## src/rtl/anti_theft_pkg.sv

```systemverilog
// Shared definitions for the anti-theft time-parameter programming path:
// FSM state encoding, the command tag and the time-parameter table indices.
package anti_theft_pkg;

  typedef enum logic [2:0] {
    ST_IDLE  = 3'd0,
    ST_START = 3'd1,
    ST_DATA  = 3'd2,
    ST_STOP  = 3'd3,
    ST_APPLY = 3'd4,
    ST_HOLD  = 3'd5
  } state_t;

  // Upper two bits of every valid service-port command byte.
  localparam logic [1:0] CMD_TAG = 2'b10;

  // Table indices, same encoding as the time-parameter table's select input.
  localparam logic [1:0] PARAM_ARM_DELAY       = 2'b00;
  localparam logic [1:0] PARAM_DRIVER_DELAY    = 2'b01;
  localparam logic [1:0] PARAM_PASSENGER_DELAY = 2'b10;
  localparam logic [1:0] PARAM_ALARM_ON        = 2'b11;

endpackage

```

## src/rtl/uart_rx_core.sv

```systemverilog
// 8N1 receiver: 2-flop synchroniser, start/data/stop sampling, and
// single-cycle byte_valid / frame_err strobes on the stop-bit sample cycle.
module uart_rx_core
  import anti_theft_pkg::*;
#(
  parameter int CLKS_PER_BIT = 100
) (
  input  logic       clock,
  input  logic       reset,
  input  logic       rx,
  input  logic       enable,
  output logic [7:0] rx_byte,
  output logic       byte_valid,
  output logic       frame_err,
  output state_t     state
);

  localparam int CW = $clog2(CLKS_PER_BIT);
  localparam logic [CW-1:0] BIT_LAST  = CW'(CLKS_PER_BIT - 1);
  localparam logic [CW-1:0] HALF_LAST = CW'(CLKS_PER_BIT / 2 - 1);
  localparam logic [CW-1:0] CNT_ONE   = CW'(1);

  logic          sync1;
  logic          rx_s;
  logic          rx_s_d;
  logic [CW-1:0] baud_cnt;
  logic [2:0]    bit_idx;
  logic [7:0]    shift;
  logic          stop_sample;

  assign stop_sample = (state == ST_STOP) && (baud_cnt == BIT_LAST);
  assign byte_valid  = stop_sample && rx_s;
  assign frame_err   = stop_sample && !rx_s;
  assign rx_byte     = shift;

  always_ff @(posedge clock or negedge reset) begin
    if (!reset) begin
      sync1    <= 1'b1;
      rx_s     <= 1'b1;
      rx_s_d   <= 1'b1;
      state    <= ST_IDLE;
      baud_cnt <= '0;
      bit_idx  <= '0;
      shift    <= '0;
    end else begin
      sync1  <= rx;
      rx_s   <= sync1;
      rx_s_d <= rx_s;
      case (state)
        // Edges are only looked for while the wrapper is idle.
        ST_IDLE: begin
          if (enable && rx_s_d && !rx_s) begin
            state    <= ST_START;
            baud_cnt <= '0;
          end
        end
        ST_START: begin
          if (baud_cnt == HALF_LAST) begin
            baud_cnt <= '0;
            bit_idx  <= '0;
            state    <= rx_s ? ST_IDLE : ST_DATA;
          end else begin
            baud_cnt <= baud_cnt + CNT_ONE;
          end
        end
        ST_DATA: begin
          if (baud_cnt == BIT_LAST) begin
            baud_cnt <= '0;
            shift    <= {rx_s, shift[7:1]};
            bit_idx  <= bit_idx + 3'd1;
            if (bit_idx == 3'd7) state <= ST_STOP;
          end else begin
            baud_cnt <= baud_cnt + CNT_ONE;
          end
        end
        ST_STOP: begin
          if (baud_cnt == BIT_LAST) begin
            baud_cnt <= '0;
            state    <= ST_IDLE;
          end else begin
            baud_cnt <= baud_cnt + CNT_ONE;
          end
        end
        default: state <= ST_IDLE;
      endcase
    end
  end

endmodule

```

## src/rtl/time_param_programmer.sv

```systemverilog
// Service-port writer for the time-parameter table: decodes received UART
// bytes into sel/value writes and a reprogram strobe of PULSE_CYCLES cycles.
module time_param_programmer
  import anti_theft_pkg::*;
#(
  parameter int CLKS_PER_BIT = 100,
  parameter int PULSE_CYCLES = 1
) (
  input  logic       clock,
  input  logic       reset,
  input  logic       rx,
  output logic [1:0] time_param_sel,
  output logic [3:0] time_value,
  output logic       reprogram,
  output logic       busy,
  output logic       cmd_ok,
  output logic       cmd_error,
  output state_t     dbg_state
);

  localparam int HW = $clog2(PULSE_CYCLES + 1);
  localparam logic [HW-1:0] HOLD_LAST = HW'(PULSE_CYCLES - 1);
  localparam logic [HW-1:0] HOLD_ONE  = HW'(1);

  state_t        wr_state;
  state_t        rx_state;
  logic [7:0]    rx_byte;
  logic          byte_valid;
  logic          frame_err;
  logic          rx_enable;
  logic [HW-1:0] hold_cnt;

  assign rx_enable = (wr_state == ST_IDLE);
  assign busy      = (wr_state != ST_IDLE) || (rx_state != ST_IDLE);
  assign dbg_state = (wr_state != ST_IDLE) ? wr_state : rx_state;

  uart_rx_core #(
    .CLKS_PER_BIT(CLKS_PER_BIT)
  ) u_rx (
    .clock      (clock),
    .reset      (reset),
    .rx         (rx),
    .enable     (rx_enable),
    .rx_byte    (rx_byte),
    .byte_valid (byte_valid),
    .frame_err  (frame_err),
    .state      (rx_state)
  );

  // sel/value are registered on the APPLY edge, so they are settled by the
  // first cycle reprogram is seen high.
  always_ff @(posedge clock or negedge reset) begin
    if (!reset) begin
      wr_state       <= ST_IDLE;
      hold_cnt       <= '0;
      time_param_sel <= '0;
      time_value     <= '0;
      reprogram      <= 1'b0;
      cmd_ok         <= 1'b0;
      cmd_error      <= 1'b0;
    end else begin
      cmd_ok    <= 1'b0;
      cmd_error <= 1'b0;
      case (wr_state)
        ST_IDLE: begin
          if (byte_valid)     wr_state  <= ST_APPLY;
          else if (frame_err) cmd_error <= 1'b1;
        end
        ST_APPLY: begin
          if (rx_byte[7:6] == CMD_TAG) begin
            time_param_sel <= rx_byte[5:4];
            time_value     <= rx_byte[3:0];
            reprogram      <= 1'b1;
            cmd_ok         <= 1'b1;
            hold_cnt       <= '0;
            wr_state       <= ST_HOLD;
          end else begin
            cmd_error <= 1'b1;
            wr_state  <= ST_IDLE;
          end
        end
        ST_HOLD: begin
          if (hold_cnt == HOLD_LAST) begin
            reprogram <= 1'b0;
            wr_state  <= ST_IDLE;
          end else begin
            hold_cnt <= hold_cnt + HOLD_ONE;
          end
        end
        default: wr_state <= ST_IDLE;
      endcase
    end
  end

endmodule

```

## config.mk

```make
export PLATFORM = ihp-sg13g2
export DESIGN_NAME = time_param_programmer
export DESIGN_NICKNAME = d
export VERILOG_FILES = /design/src/rtl/anti_theft_pkg.sv /design/src/rtl/uart_rx_core.sv /design/src/rtl/time_param_programmer.sv
export SDC_FILE = /design/constraint.sdc
export NUM_CORES = 1
export LEC_CHECK = 0
export ABC_AREA = 1
export BUFFER_PORTS_ARGS = -buffer_cell sg13g2_buf_4
export CAP_MARGIN = 25
export CORE_ASPECT_RATIO = 1.5
export CORE_MARGIN = 25
export CORE_UTILIZATION = 38
export CTS_BUF_LIST = sg13g2_buf_16
export DETAILED_ROUTE_END_ITERATION = 6
export PLACE_DENSITY = 0.59
export SYNTH_ARGS = -nofsm -noshare
export SYNTH_HDL_FRONTEND = slang
export SYNTH_SLANG_ARGS = --single-unit
```

## constraint.sdc

```tcl
create_clock -name clock -period 0.9 [get_ports clock]
set_input_delay 0.135 -clock clock [delete_from_list [all_inputs] [get_ports clock]]
set_output_delay 0.135 -clock clock [all_outputs]
set_load 0.02 [all_outputs]
```

---- Word-level counts from Yosys, hierarchy flattened ----
Cells that the tools add are included.
storage, ports and cells
  word-level logic and storage cells ...... 88
  input port bits ......................... 3
  bits in registers ....................... 37
operators by class
  eq/ne operators ......................... 17
  add/subtract/negate cells ............... 3
  reduce and logical (&&, ||, !) cells .... 23
  multiplexer cells ....................... 31
operator list
  operator               count
  $mux W3                11
  $mux W7                3
  $pmux W7 S3            1
  $pmux W3 S4            1
  $reduce_and A2 Y1      5
  $eq A3 B3 Y1 const B   3
  $mux W1                9
  $pmux W3 S3            1
  $reduce_bool A3 Y1     3
  $ne A2 B1 Y1 const B   4
  $ne A2 B2 Y1 const B   4
  $add A7 B1 Y7 const B  1
  $eq A7 B6 Y1 const B   1
  $eq A7 B7 Y1 const B   1
  $eq A3 B2 Y1 const B   2
  $logic_not A3 Y1       2
  $pmux W1 S2            3
  $pmux W3 S2            1
  $reduce_and A3 Y1      2
  $logic_and A1 B1 Y1    5
  $reduce_and A5 Y1      1
  $reduce_bool A2 Y1     2
  $add A3 B1 Y3 const B  1
  $eq A3 B1 Y1 const B   1
  other kinds (6)        6

---- Depth between registers and ports, before layout ----
Gate-level depths: netlist (run 1).
  word-level depth ........................ 6
  depth in mapped cells ................... 8
  depth with buffers taken out ............ 8

---- Cells and area by module ----
From an unflattened synthesis (run 1), not the netlist that was laid out.
second synthesis, totals
  cell total of the unflattened synthesis .. 189
  area total of the unflattened synthesis .. 2,962.9 sq um
modules (own cells, without submodules)
  module                 cells each  area an instance (sq um)  sequential area each (sq um)  times used
  uart_rx_core           135         2,086.5                   1,126.7                       1
  time_param_programmer  54          876.4                     538.9                         1

---- Worst setup path before layout (run 1) ----
No wires, ideal clock.
  kind .................................... register -> register
  start ................................... register u_rx.baud_cnt[0]
  end ..................................... register u_rx.shift[7], in the netlist u_rx.rx_byte[7]
  path slack .............................. 0.022 ns
  library setup time ...................... 0.127 ns
  data required time ...................... 0.773 ns
  cell stages (with the launch flop) ...... 8
  buffers on the path ..................... 1
  data arrival time ....................... 0.751 ns
  cell sequence ........................... dfrbpq_1 > nand2_2 > nor2_2 > nand2_2 > inv_2 > nand2_2 > buf_8 > o21ai_1
on the way
  cells in the longest elaborated chain, start to end .. 2
RTL lines
  item                                RTL line            text
  start: declaration                  uart_rx_core.sv:26  logic [CW-1:0] baud_cnt;
  start signal: assignment            uart_rx_core.sv:63  baud_cnt <= baud_cnt + CNT_ONE;
  start signal: assignment            uart_rx_core.sv:73  baud_cnt <= baud_cnt + CNT_ONE;
  start signal: assignment            uart_rx_core.sv:81  baud_cnt <= baud_cnt + CNT_ONE;
  $eq A7 B7 Y1                        uart_rx_core.sv:67  if (baud_cnt == BIT_LAST) begin
  $reduce_and A2 Y1 (no source line)  --
  end signal: assignment              uart_rx_core.sv:69  shift <= {rx_s, shift[7:1]};
  end: declaration                    uart_rx_core.sv:28  logic [7:0] shift;
No other way between the ends.
A chain may end at the register's enable or synchronous reset.

---- Worst setup path in the final report (run 1) ----
  start ................................... register u_rx.baud_cnt[5]
  end ..................................... register u_rx.state[1]
on the way
  cells in the longest elaborated chain, start to end .. 3
RTL lines
  item                                                           RTL line                                                    text
  $eq A7 B7 Y1 or $eq A7 B6 Y1 (tied branches)                   uart_rx_core.sv:67, uart_rx_core.sv:77, uart_rx_core.sv:58
  $ne A2 B2 Y1 (no source line) or $ne A2 B1 Y1 (tied branches)  --
  $reduce_and A5 Y1 (no source line) (*)                         --
  end signal: assignment                                         uart_rx_core.sv:61                                          state <= rx_s ? ST_IDLE : ST_DATA;
  end: declaration                                               uart_rx_core.sv:15                                          output state_t state
Every way passes the cells marked *; elsewhere a longest branch is shown, timed or not.

==> metrics.md, run 1 <==
| Metric | Value |
|---|---|
| Maximum clock insertion buffer count | 2 |
| Compound-Gate Fraction of Synth Area | 10.7% |
| Max Cap Viol | 0 |
| Largest net degree at the start of global routing | 9 |
| Final WL | 4900 um |
| Signal arrival time at the worst endpoint | 0.94 ns |
| Antenna Cells | 0 |
| Initial antenna violation count | 0 |
| First drt pass iteration count | 4 |
| DR DRC count | 0 |
| Core footprint | 7150 um^2 |
| CP max FO | 4 |
| Critical Path Sink Type | register |
| DP Area | 3270 um^2 |
| Register clock-pin slew on the reported worst setup and hold paths | 0.02 ns |
| Static Leak | 226 nW |
| Post-Synthesis Cell Area | 2850 um^2 |
| WL/cell | 19.6 um |
| Reg2Reg Depth | 8 |
| Cells after synthesis | 178 |
| Final Hold Vio Count | 0 |
| Minimum clock period | 0.901 ns |
| Final Cycle Share | 100% |
| Initial core utilization | 39.9% |
| CTS buffer count | 9 |
| Max-fanout violation count | 0 |
| #FFs+latches synth | 34 |
| Commonest cells after routing, fill and taps aside | 32 x nand2_1, 32 x buf_1, 30 x inv_1 |
| Failing checks | negative setup slack |
| Simple-gate share of the synthesized area | 21.1% |
| Unique masters post-synth | 21 |
| Least-Margin Pin Slew | 0.123 ns |
| Tot GR Track Use | 3.74% |
| Register area share after synthesis | 58.4% |
| CP required | 0.94 ns |
| CTS Hold Bufs | 0 |
| Drt via density | 5.36 |
| Worst skew pair latency | 0.16 ns |
| WHS | 0.0971 ns |
| N_taps | 0 |
| R2R Path End | u_rx.state[1] |
| Critical path type | register to register |
| Status | finished, violations left |
| Largest family of logic cells by synthesized area | simple AND/OR/NAND/NOR gates |
| Final setup viols | 1 |
| Slew Viols, Final | 0 |
| Routed Antenna Nets | 0 |
| Ys Warns | 1 |
| Skew final | 0.00282 ns |
| Final worst setup slack | -0.00115 ns |
| Vias in the first global route | 1330 |
| Boundary Pins | 16 |
| Synthesis-to-layout area growth | 38.4% |
| Clock root cell | buf_16 |
| Post-synth net total | 181 |
| Setup slack, reg-to-reg | -0.001 ns |
| Chip height | 156 um |
| DP HPWL | 3550 um |
| Clock sinks | 34 |
| Die ar. | 18800 um^2 |
| H-tree Lvls | 3 |
| Startpoint class of the critical path | register |
| RR Startpoint | u_rx.baud_cnt[5] |
| Filler cells | 406 |
| Grt ovf | 0 |
| RSZ-0062 raised after global routing | true |
| Worst Hold End | u_rx.sync1 |
| Final GP Congestion | 0.503 |
| Hold Crit Depth | 2 |
| Fmax achieved | 1110 MHz |
| Vias | 1340 |
| Mux contribution to synthesized area | 0.636% |
| Cell area after layout | 3950 um^2 |
| Port Buf Inserts | 15 |
| Worst rel slew slack | 95.1% |
| Hold wc startpoint | rx |
| Peak supply drop | 12.1 mV |
| Final Power | 5.40 mW |
| Share of cells above drive strength 1 | 31.2% |
| PwrDens | 1370 nW/um^2 |
| Global-route wire length before repair | 7730 um |
| DIE WIDTH | 121 um |
| Drt initial violations | 47 |
| Top_reg_cell synth | dfrbpq_1 |
| Final Net Count | 249 |
| XOR/XNOR share of the synthesized area | 2.04% |
| Worst Hold Class | input pin to register |
| Syn_area_per_cell | 16.0 um^2 |
| CTS tree | done |
| Row Count | 27 |
what timing repair did:
action	in CTS	in global routing
endpoints found under the hold margin	0	0
resized for setup	4	34
gates cloned	0	0
endpoints found under the setup margin	19	28
setup buffers	3	11
pin swaps	1	10
report_power, final:
part           total [mW]  switching, mW  internal (mW)
logic               0.956          0.540          0.416
clock network        2.00          0.528           1.47
registers            2.45          0.125           2.32
total                5.40           1.19           4.21
area by class of cell:
type / count / area, um^2 / area share (%)
Clock inverter: 6 / 32.7 / 0.827
Multi-Input combinational cell: 112 / 1070 / 27.1
Clock buffer: 9 / 408 / 10.3
Inverter: 28 / 160 / 4.04
Timing Repair Buffer: 61 / 593 / 15.0
Sequential cell: 34 / 1680 / 42.6
sequential cells by signal (all words and copies together) (netlist names):
register        count
reprogram           1
wr_state            2
u_rx.rx_byte        8
time_param_sel      2
cmd_error           1
cmd_ok              1
u_rx.sync1          1
u_rx.rx_s_d         1
u_rx.baud_cnt       7
time_value          4
u_rx.bit_idx        3
u_rx.state          2
u_rx.rx_s           1
cell usage after synthesis (all sizes together) (2+ instances only):
| library cell | number | area share [%] |
|---|---|---|
| a21oi | 8 | 2.5 |
| buf | 4 | 1.7 |
| nand3 | 6 | 1.9 |
| nand2 | 43 | 12 |
| dfrbpq | 34 | 58 |
| xnor2 | 4 | 2.0 |
| o21ai | 22 | 7.0 |
| nor3 | 7 | 2.5 |
| inv | 28 | 5.4 |
| nand2b | 2 | 0.64 |
| a22oi | 2 | 0.76 |
| nor2 | 15 | 4.1 |
logic make-up (layout without fill, tap and decap cells):
logic type,Yosys count,after routing
mux,1,1
simple gates,74,74
xor+xnor,4,4
buf+inv,32,104
compound gates,33,33
flops,34,34
worst max-delay path by stage:
stage | startpoint | to | slack [ns]
2_1_floorplan | u_rx.baud_cnt[0] | u_rx.rx_byte[7] | 0.02
3_3_place_gp | u_rx.baud_cnt[1] | u_rx.baud_cnt[5] | -0.05
3_5_place_dp | u_rx.baud_cnt[1] | u_rx.baud_cnt[5] | -0.05
4_1_cts | u_rx.state[1] | u_rx.bit_idx[2] | -0.03
5_1_grt | u_rx.baud_cnt[1] | u_rx.state[1] | -0.07
6_report | u_rx.baud_cnt[5] | u_rx.state[1] | -0.001
per-layer routing:
metal | track usage [%] | wire length (um) | vias up | share of wire (%)
Metal1 | - | - | 733 | -
Metal5 | 0 | 0 | - | 0
Metal2 | 10.2 | 2870 | 601 | 59
Metal4 | 0 | 18 | 0 | 0.37
Metal3 | 5.32 | 2010 | 6 | 41
metrics by stage:
step / worst slack (ns) / setup TNS, ns / cells / util (%)
2_1_floorplan: 0.0225 / 0 / 178 / -
3_3_place_gp: -0.0545 / -0.0814 / 221 / 45.8
3_5_place_dp: -0.0455 / -0.131 / 221 / 45.8
4_1_cts: -0.0292 / -0.0872 / 239 / 52.6
5_1_grt: -0.0652 / -0.609 / 250 / 55.2
6_report: -0.00115 / -0.00115 / 250 / 55.2
worst max-delay path, cell delays in order (launching register included):
cell and delay, ns:
dfrbpq_2 0.21, nand2_2 0.06, nor2_2 0.08, nand2_2 0.06
buf_1 0.07, nand2_1 0.08, nand2_2 0.08, nor3_2 0.11
nor2_2 0.04
(Power assumes the default switching activity.)
==> run 2: changes to the inputs <==
--- a/config.mk
+++ b/config.mk
@@ -14,6 +14,7 @@
 export CTS_BUF_LIST = sg13g2_buf_16
 export DETAILED_ROUTE_END_ITERATION = 6
 export PLACE_DENSITY = 0.59
+export SKIP_LAST_GASP = 1
 export SYNTH_ARGS = -nofsm -noshare
 export SYNTH_HDL_FRONTEND = slang
 export SYNTH_SLANG_ARGS = --single-unit
==> constraint.sdc (replaced) <==
create_clock -name clock -period 0.8 [get_ports clock]
set_input_delay 0.12 -clock clock [delete_from_list [all_inputs] [get_ports clock]]
set_output_delay 0.12 -clock clock [all_outputs]
set_load 0.02 [all_outputs]
==> run 2 against run 1 <==
Compared with the run above: the flow still finishes with violations (negative setup slack); design area grew 9.4%; clock power grew 14%; routed wire length grew 15%.
==> metrics.md, run 2 (synthesis gave the netlist of run 1 again) <==
| Metric | Value |
|---|---|
| Worst rel slew slack | 91.2% |
| Skew final | 0.00438 ns |
| Worst skew pair latency | 0.16 ns |
| Commonest cells after routing, fill and taps aside | 49 x buf_1, 27 x inv_1, 24 x nand2_1 |
| Max Cap Viol | 0 |
| Startpoint class of the critical path | register |
| DR DRC count | 0 |
| Routed Antenna Nets | 0 |
| Critical path, cell by cell | nand2_2 -> nor2_2 -> nand2_2 -> inv_2 -> buf_2 -> nand3_1 -> o21ai_1 |
| CTS tree | done |
| Die ar. | 18800 um^2 |
| Critical Path Sink Type | register |
| CP delay by family, top | simple AND/OR/NAND/NOR gates |
| Final Net Count | 271 |
| Core footprint | 7150 um^2 |
| Minimum clock period | 0.912 ns |
| Vias | 1423 |
| Setup TNS | -1.83 ns |
| Drt via density | 5.21 |
| RSZ-0062 raised after global routing | true |
| Initial antenna violation count | 0 |
| Peak supply drop | 19.8 mV |
| Maximum clock insertion buffer count | 2 |
| Final Power | 6.50 mW |
| Critical path type | register to register |
| Status | finished, violations left |
| Signal arrival time at the worst endpoint | 0.93 ns |
| DIE WIDTH | 121 um |
| Commonest non-fill, non-tap cell in the layout | buf_1 |
| Boundary Pins | 16 |
| Final setup viols | 29 |
| CP dominant cell by count | nand2_2 |
| Largest register FFs | 8 |
| Slowest cell delay on critical path | 0.19 ns |
| Final Cycle Share | 114% |
| Share of cells above drive strength 1 | 37.7% |
| Initial core utilization | 39.9% |
| CTS buffer count | 9 |
| Antenna Cells | 0 |
| DP Area | 3440 um^2 |
| Synthesis-to-layout area growth | 51.5% |
| N_taps | 0 |
| Slew Viols, Final | 0 |
| Least-Margin Pin Slew | 0.221 ns |
| Worst Hold Class | input pin to register |
| Buffer and inverter count on the worst path | 2 |
| Final Hold Vio Count | 0 |
| PwrDens | 1510 nW/um^2 |
| Pre-CTS WS | -0.159 ns |
| Final WL | 5640 um |
| CP max FO | 3 |
| DP HPWL | 3870 um |
| Fmax achieved | 1100 MHz |
| Post-layout util | 60.4% |
| Largest net degree at the start of global routing | 9 |
| Cell area after layout | 4320 um^2 |
| Register clock-pin slew on the reported worst setup and hold paths | 0.02 ns |
| Max-fanout violation count | 0 |
| Vias in the first global route | 1395 |
| Crit path max-delay cell type | dfrbpq_2 |
| Clock sinks | 34 |
| Final GP Congestion | 0.483 |
| Tot GR Track Use | 4.37% |
| Port Buf Inserts | 15 |
| Grt ovf | 0 |
| CP required | 0.82 ns |
| Clock root cell | buf_16 |
| Drt initial violations | 90 |
| Final worst setup slack | -0.112 ns |
| Failing checks | negative setup slack |
| Static Leak | 211 nW |
| Row Count | 27 |
| Chip height | 156 um |
| Global-route wire length before repair | 8700 um |
| WL/cell | 20.7 um |
| H-tree Lvls | 3 |
| First drt pass iteration count | 4 |
| CTS Hold Bufs | 0 |
[run 2: cell types whose count changed in the layout (fill, tap and decap cells not counted), moves of 5 or more]
cell and delta:
nand2_1 -8, nand2_2 +8, buf_8 +9, buf_1 +17
a21oi_1 -5, a21oi_2 +5
[run 2: metrics by stage]
step,std cells,hold WS (ns)
final,273,0.0834
after global routing,273,0.0807
after CTS,266,0.0749
after detailed placement,238,0.184
after global placement,238,0.186
after floorplan,178,0.171
[run 2: layer usage]
| metal | routed length [um] | GRT usage, % | up-vias |
|---|---|---|---|
| Metal5 | 0 | 0 | - |
| Metal4 | 91 | 0.0250 | 0 |
| Metal3 | 1900 | 5.46 | 33 |
| Metal2 | 3650 | 12.8 | 610 |
| Metal1 | - | - | 780 |
[run 2: final timing paths]
check	start	endpoint	slack (ns)	cells past startpoint
min in group asynchronous	reset	u_rx.state[0]	0.18	1
max reg2reg	u_rx.baud_cnt[0]	cmd_error	-0.11	7
min	rx	u_rx.sync1	0.08	2
min reg2reg	u_rx.sync1	u_rx.rx_s	0.19	0
max	u_rx.baud_cnt[0]	cmd_error	-0.11	7
max in group asynchronous	reset	u_rx.bit_idx[0]	0.33	2
[run 2: area by class of cell]
cell class / instances / area, um^2
inverters: 28 / 178
multi-input cells: 112 / 1130
flip-flops and latches: 34 / 1690
repair buffers: 83 / 876
fillers: 380 / 2830
clock buffers: 9 / 408
clock inverters: 7 / 38.1
[run 2: report_power, final]
part | internal (mW) | switching [mW]
clock | 1.66 | 0.618
combinational | 0.698 | 0.779
sequential | 2.62 | 0.131
total | 4.97 | 1.53
[run 2: what timing repair did]
action	in CTS	in global routing
gates resized for setup	39	29
setup buffers	13	10
pin swaps	14	22
hold endpoints to repair	0	0
setup endpoints to repair	28	32
==> run 3: changes to the inputs <==
--- a/config.mk
+++ b/config.mk
@@ -13,8 +13,7 @@
 export CORE_UTILIZATION = 38
 export CTS_BUF_LIST = sg13g2_buf_16
 export DETAILED_ROUTE_END_ITERATION = 6
-export PLACE_DENSITY = 0.59
-export SKIP_LAST_GASP = 1
+export PLACE_DENSITY = 0.57
 export SYNTH_ARGS = -nofsm -noshare
 export SYNTH_HDL_FRONTEND = slang
 export SYNTH_SLANG_ARGS = --single-unit
==> constraint.sdc (replaced) <==
create_clock -name clock -period 1.2 [get_ports clock]
set_input_delay 0.12 -clock clock [delete_from_list [all_inputs] [get_ports clock]]
set_output_delay 0.12 -clock clock [all_outputs]
set_load 0.02 [all_outputs]
==> run 3 against run 2 <==
Compared with the run above: the flow now finishes without violations; critical path depth stayed put; critical endpoint is now u_rx.rx_byte[4]; core utilization fell by 11 points; clock power down 34%; non-clock buffer count is 56 lower; via count is 13% lower; worst setup slack better by 0.23 ns; count of clock-buffer cells in the layout unchanged; die area is the same; design area is 18% lower; register-to-register slack improved by 0.23 ns; clock skew fell by 0.0020 ns; sequential share of layout area grew 7.9 points.
==> metrics.md, run 3 (synthesis gave the netlist of run 1 again) <==
| Metric | Value |
|---|---|
| Metal2 Wirelength | 2480 um |
| Chip height | 156 um |
| Setup TNS | 0 ns |
| Critical path type | register to register |
| Vias | 1237 |
| Commonest non-fill, non-tap cell in the layout | nand2_1 |
| Crit path max-delay cell type | dfrbpq_1 |
| DP HPWL | 3470 um |
| DR WL Metal4 | 71 um |
| Skew final | 0.00243 ns |
| Largest net degree at the start of global routing | 9 |
| Port Buf Inserts | 15 |
| Slowest cell delay on critical path | 0.22 ns |
| Setup Buffers After CTS | 0 |
| Clock root cell | buf_16 |
| CP dominant cell by count | nand2_2 |
| Max-fanout violation count | 0 |
| WL Metal3 | 2040 um |
| Minimum clock period | 1.08 ns |
| Initial core utilization | 39.9% |
| Final Cycle Share | 90.3% |
| First drt pass iteration count | 4 |
| RSZ-0062 raised after global routing | false |
| Status | finished, final reports clean |
| Signal arrival time at the worst endpoint | 1.11 ns |
| Buffer and inverter count on the worst path | 2 |
| Final setup viols | 0 |
| CTS tree | done |
| Row Count | 27 |
| Placed Instances | 201 |
| CP delay by family, top | simple AND/OR/NAND/NOR gates |
| Critical path, cell by cell | nand2_2 -> nor2_2 -> nand2_2 -> inv_2 -> nand2_2 -> buf_1 -> o21ai_1 |
| Register clock-pin slew on the reported worst setup and hold paths | 0.02 ns |
| PwrDens | 1080 nW/um^2 |
| Tot GR Track Use | 3.83% |
| Worst Hold Class | input pin to register |
| H-tree Lvls | 3 |
| Final GP Congestion | 0.504 |
| Fmax achieved | 923 MHz |
| Fin cells | 216 |
| Static Leak | 244 nW |
| N_taps | 0 |
| Initial antenna violation count | 0 |
| Boundary Pins | 16 |
| CTS buffer count | 9 |
| Critical Path Sink Type | register |
| CTS Hold Bufs | 0 |
| Vias in the first global route | 1299 |
| Startpoint class of the critical path | register |
| Global-route wire length before repair | 7680 um |
| CP max FO | 8 |
| Drt via density | 5.73 |
| DR DRC count | 0 |
| Share of cells above drive strength 1 | 15.3% |
| Drt initial violations | 83 |
| DIE WIDTH | 121 um |
| Final WL | 4600 um |
| Synthesis-to-layout area growth | 24.5% |
| Worst rel slew slack | 89.7% |
| Worst skew pair latency | 0.16 ns |
| Least-Margin Pin Slew | 0.257 ns |
| Peak supply drop | 5.54 mV |
| Max Cap Viol | 0 |
| Clock sinks | 34 |
| CTS-repair resized insts | 0 |
| Core footprint | 7150 um^2 |
| Slew Viols, Final | 0 |
| Routed Antenna Nets | 0 |
| Grt ovf | 0 |
| Final Hold Vio Count | 0 |
| Antenna Cells | 0 |
| Commonest cells after routing, fill and taps aside | 38 x nand2_1, 34 x dfrbpq_1, 33 x inv_1 |
| Largest register FFs | 8 |
| Final Net Count | 215 |
| CP required | 1.22 ns |
| Maximum clock insertion buffer count | 2 |
| WL/cell | 21.3 um |
| Die ar. | 18800 um^2 |
## run 3: cell types whose count changed in the layout (fill, tap and decap cells not counted), moves of 9 or more
cell / change
buf_1: -37
nand2_1: +14
nand2_2: -14
dfrbpq_1: +11
dfrbpq_2: -11
buf_2: -10
buf_8: -9
## run 3: per-layer routing
layer	part of all wire [%]	global-route usage, %
Metal2	54	9.64
Metal3	44	6.08
Metal4	1.5	0
Metal5	0	0
## run 3: final cells by class
type                    count  area, um^2
fillers                   430        3600
repair buffers             27         305
multi-input cells         112         985
flip-flops and latches     34        1670
inverters                  28         154
clock buffers               9         408
clock inverters             6        32.7
## run 3: per-stage QoR
step | utilization, % | power, mW | setup WS, ns | hold slack (ns) | area (um^2)
final | 49.6 | 3.83 | 0.116 | 0.0789 | 3550
after global routing | 49.6 | 3.99 | 0.0334 | 0.0645 | 3550
after CTS | 49.6 | 3.86 | 0.125 | 0.0671 | 3550
after detailed placement | 43.5 | 2.34 | 0.151 | 0.186 | 3110
after global placement | 43.5 | 2.32 | 0.157 | 0.185 | 3110
after floorplan | - | 2.15 | 0.322 | 0.171 | 2850
## run 3: where the power goes
part           switching, mW  internal (mW)  total (mW)
sequential            0.0879           1.72        1.81
combinational          0.321          0.195       0.515
clock                  0.402           1.10        1.50
total                  0.811           3.02        3.83
## run 3: path summary, 6_finish.rpt
kind	start	to	slack, ns	cells after the start
min in group asynchronous	reset	reprogram	0.18	1
max	u_rx.baud_cnt[0]	u_rx.rx_byte[4]	0.12	7
max in group asynchronous	reset	time_value[3]	0.74	2
min	rx	u_rx.sync1	0.08	2
min reg2reg	u_rx.sync1	u_rx.rx_s	0.19	0
max reg2reg	u_rx.baud_cnt[0]	u_rx.rx_byte[4]	0.12	7
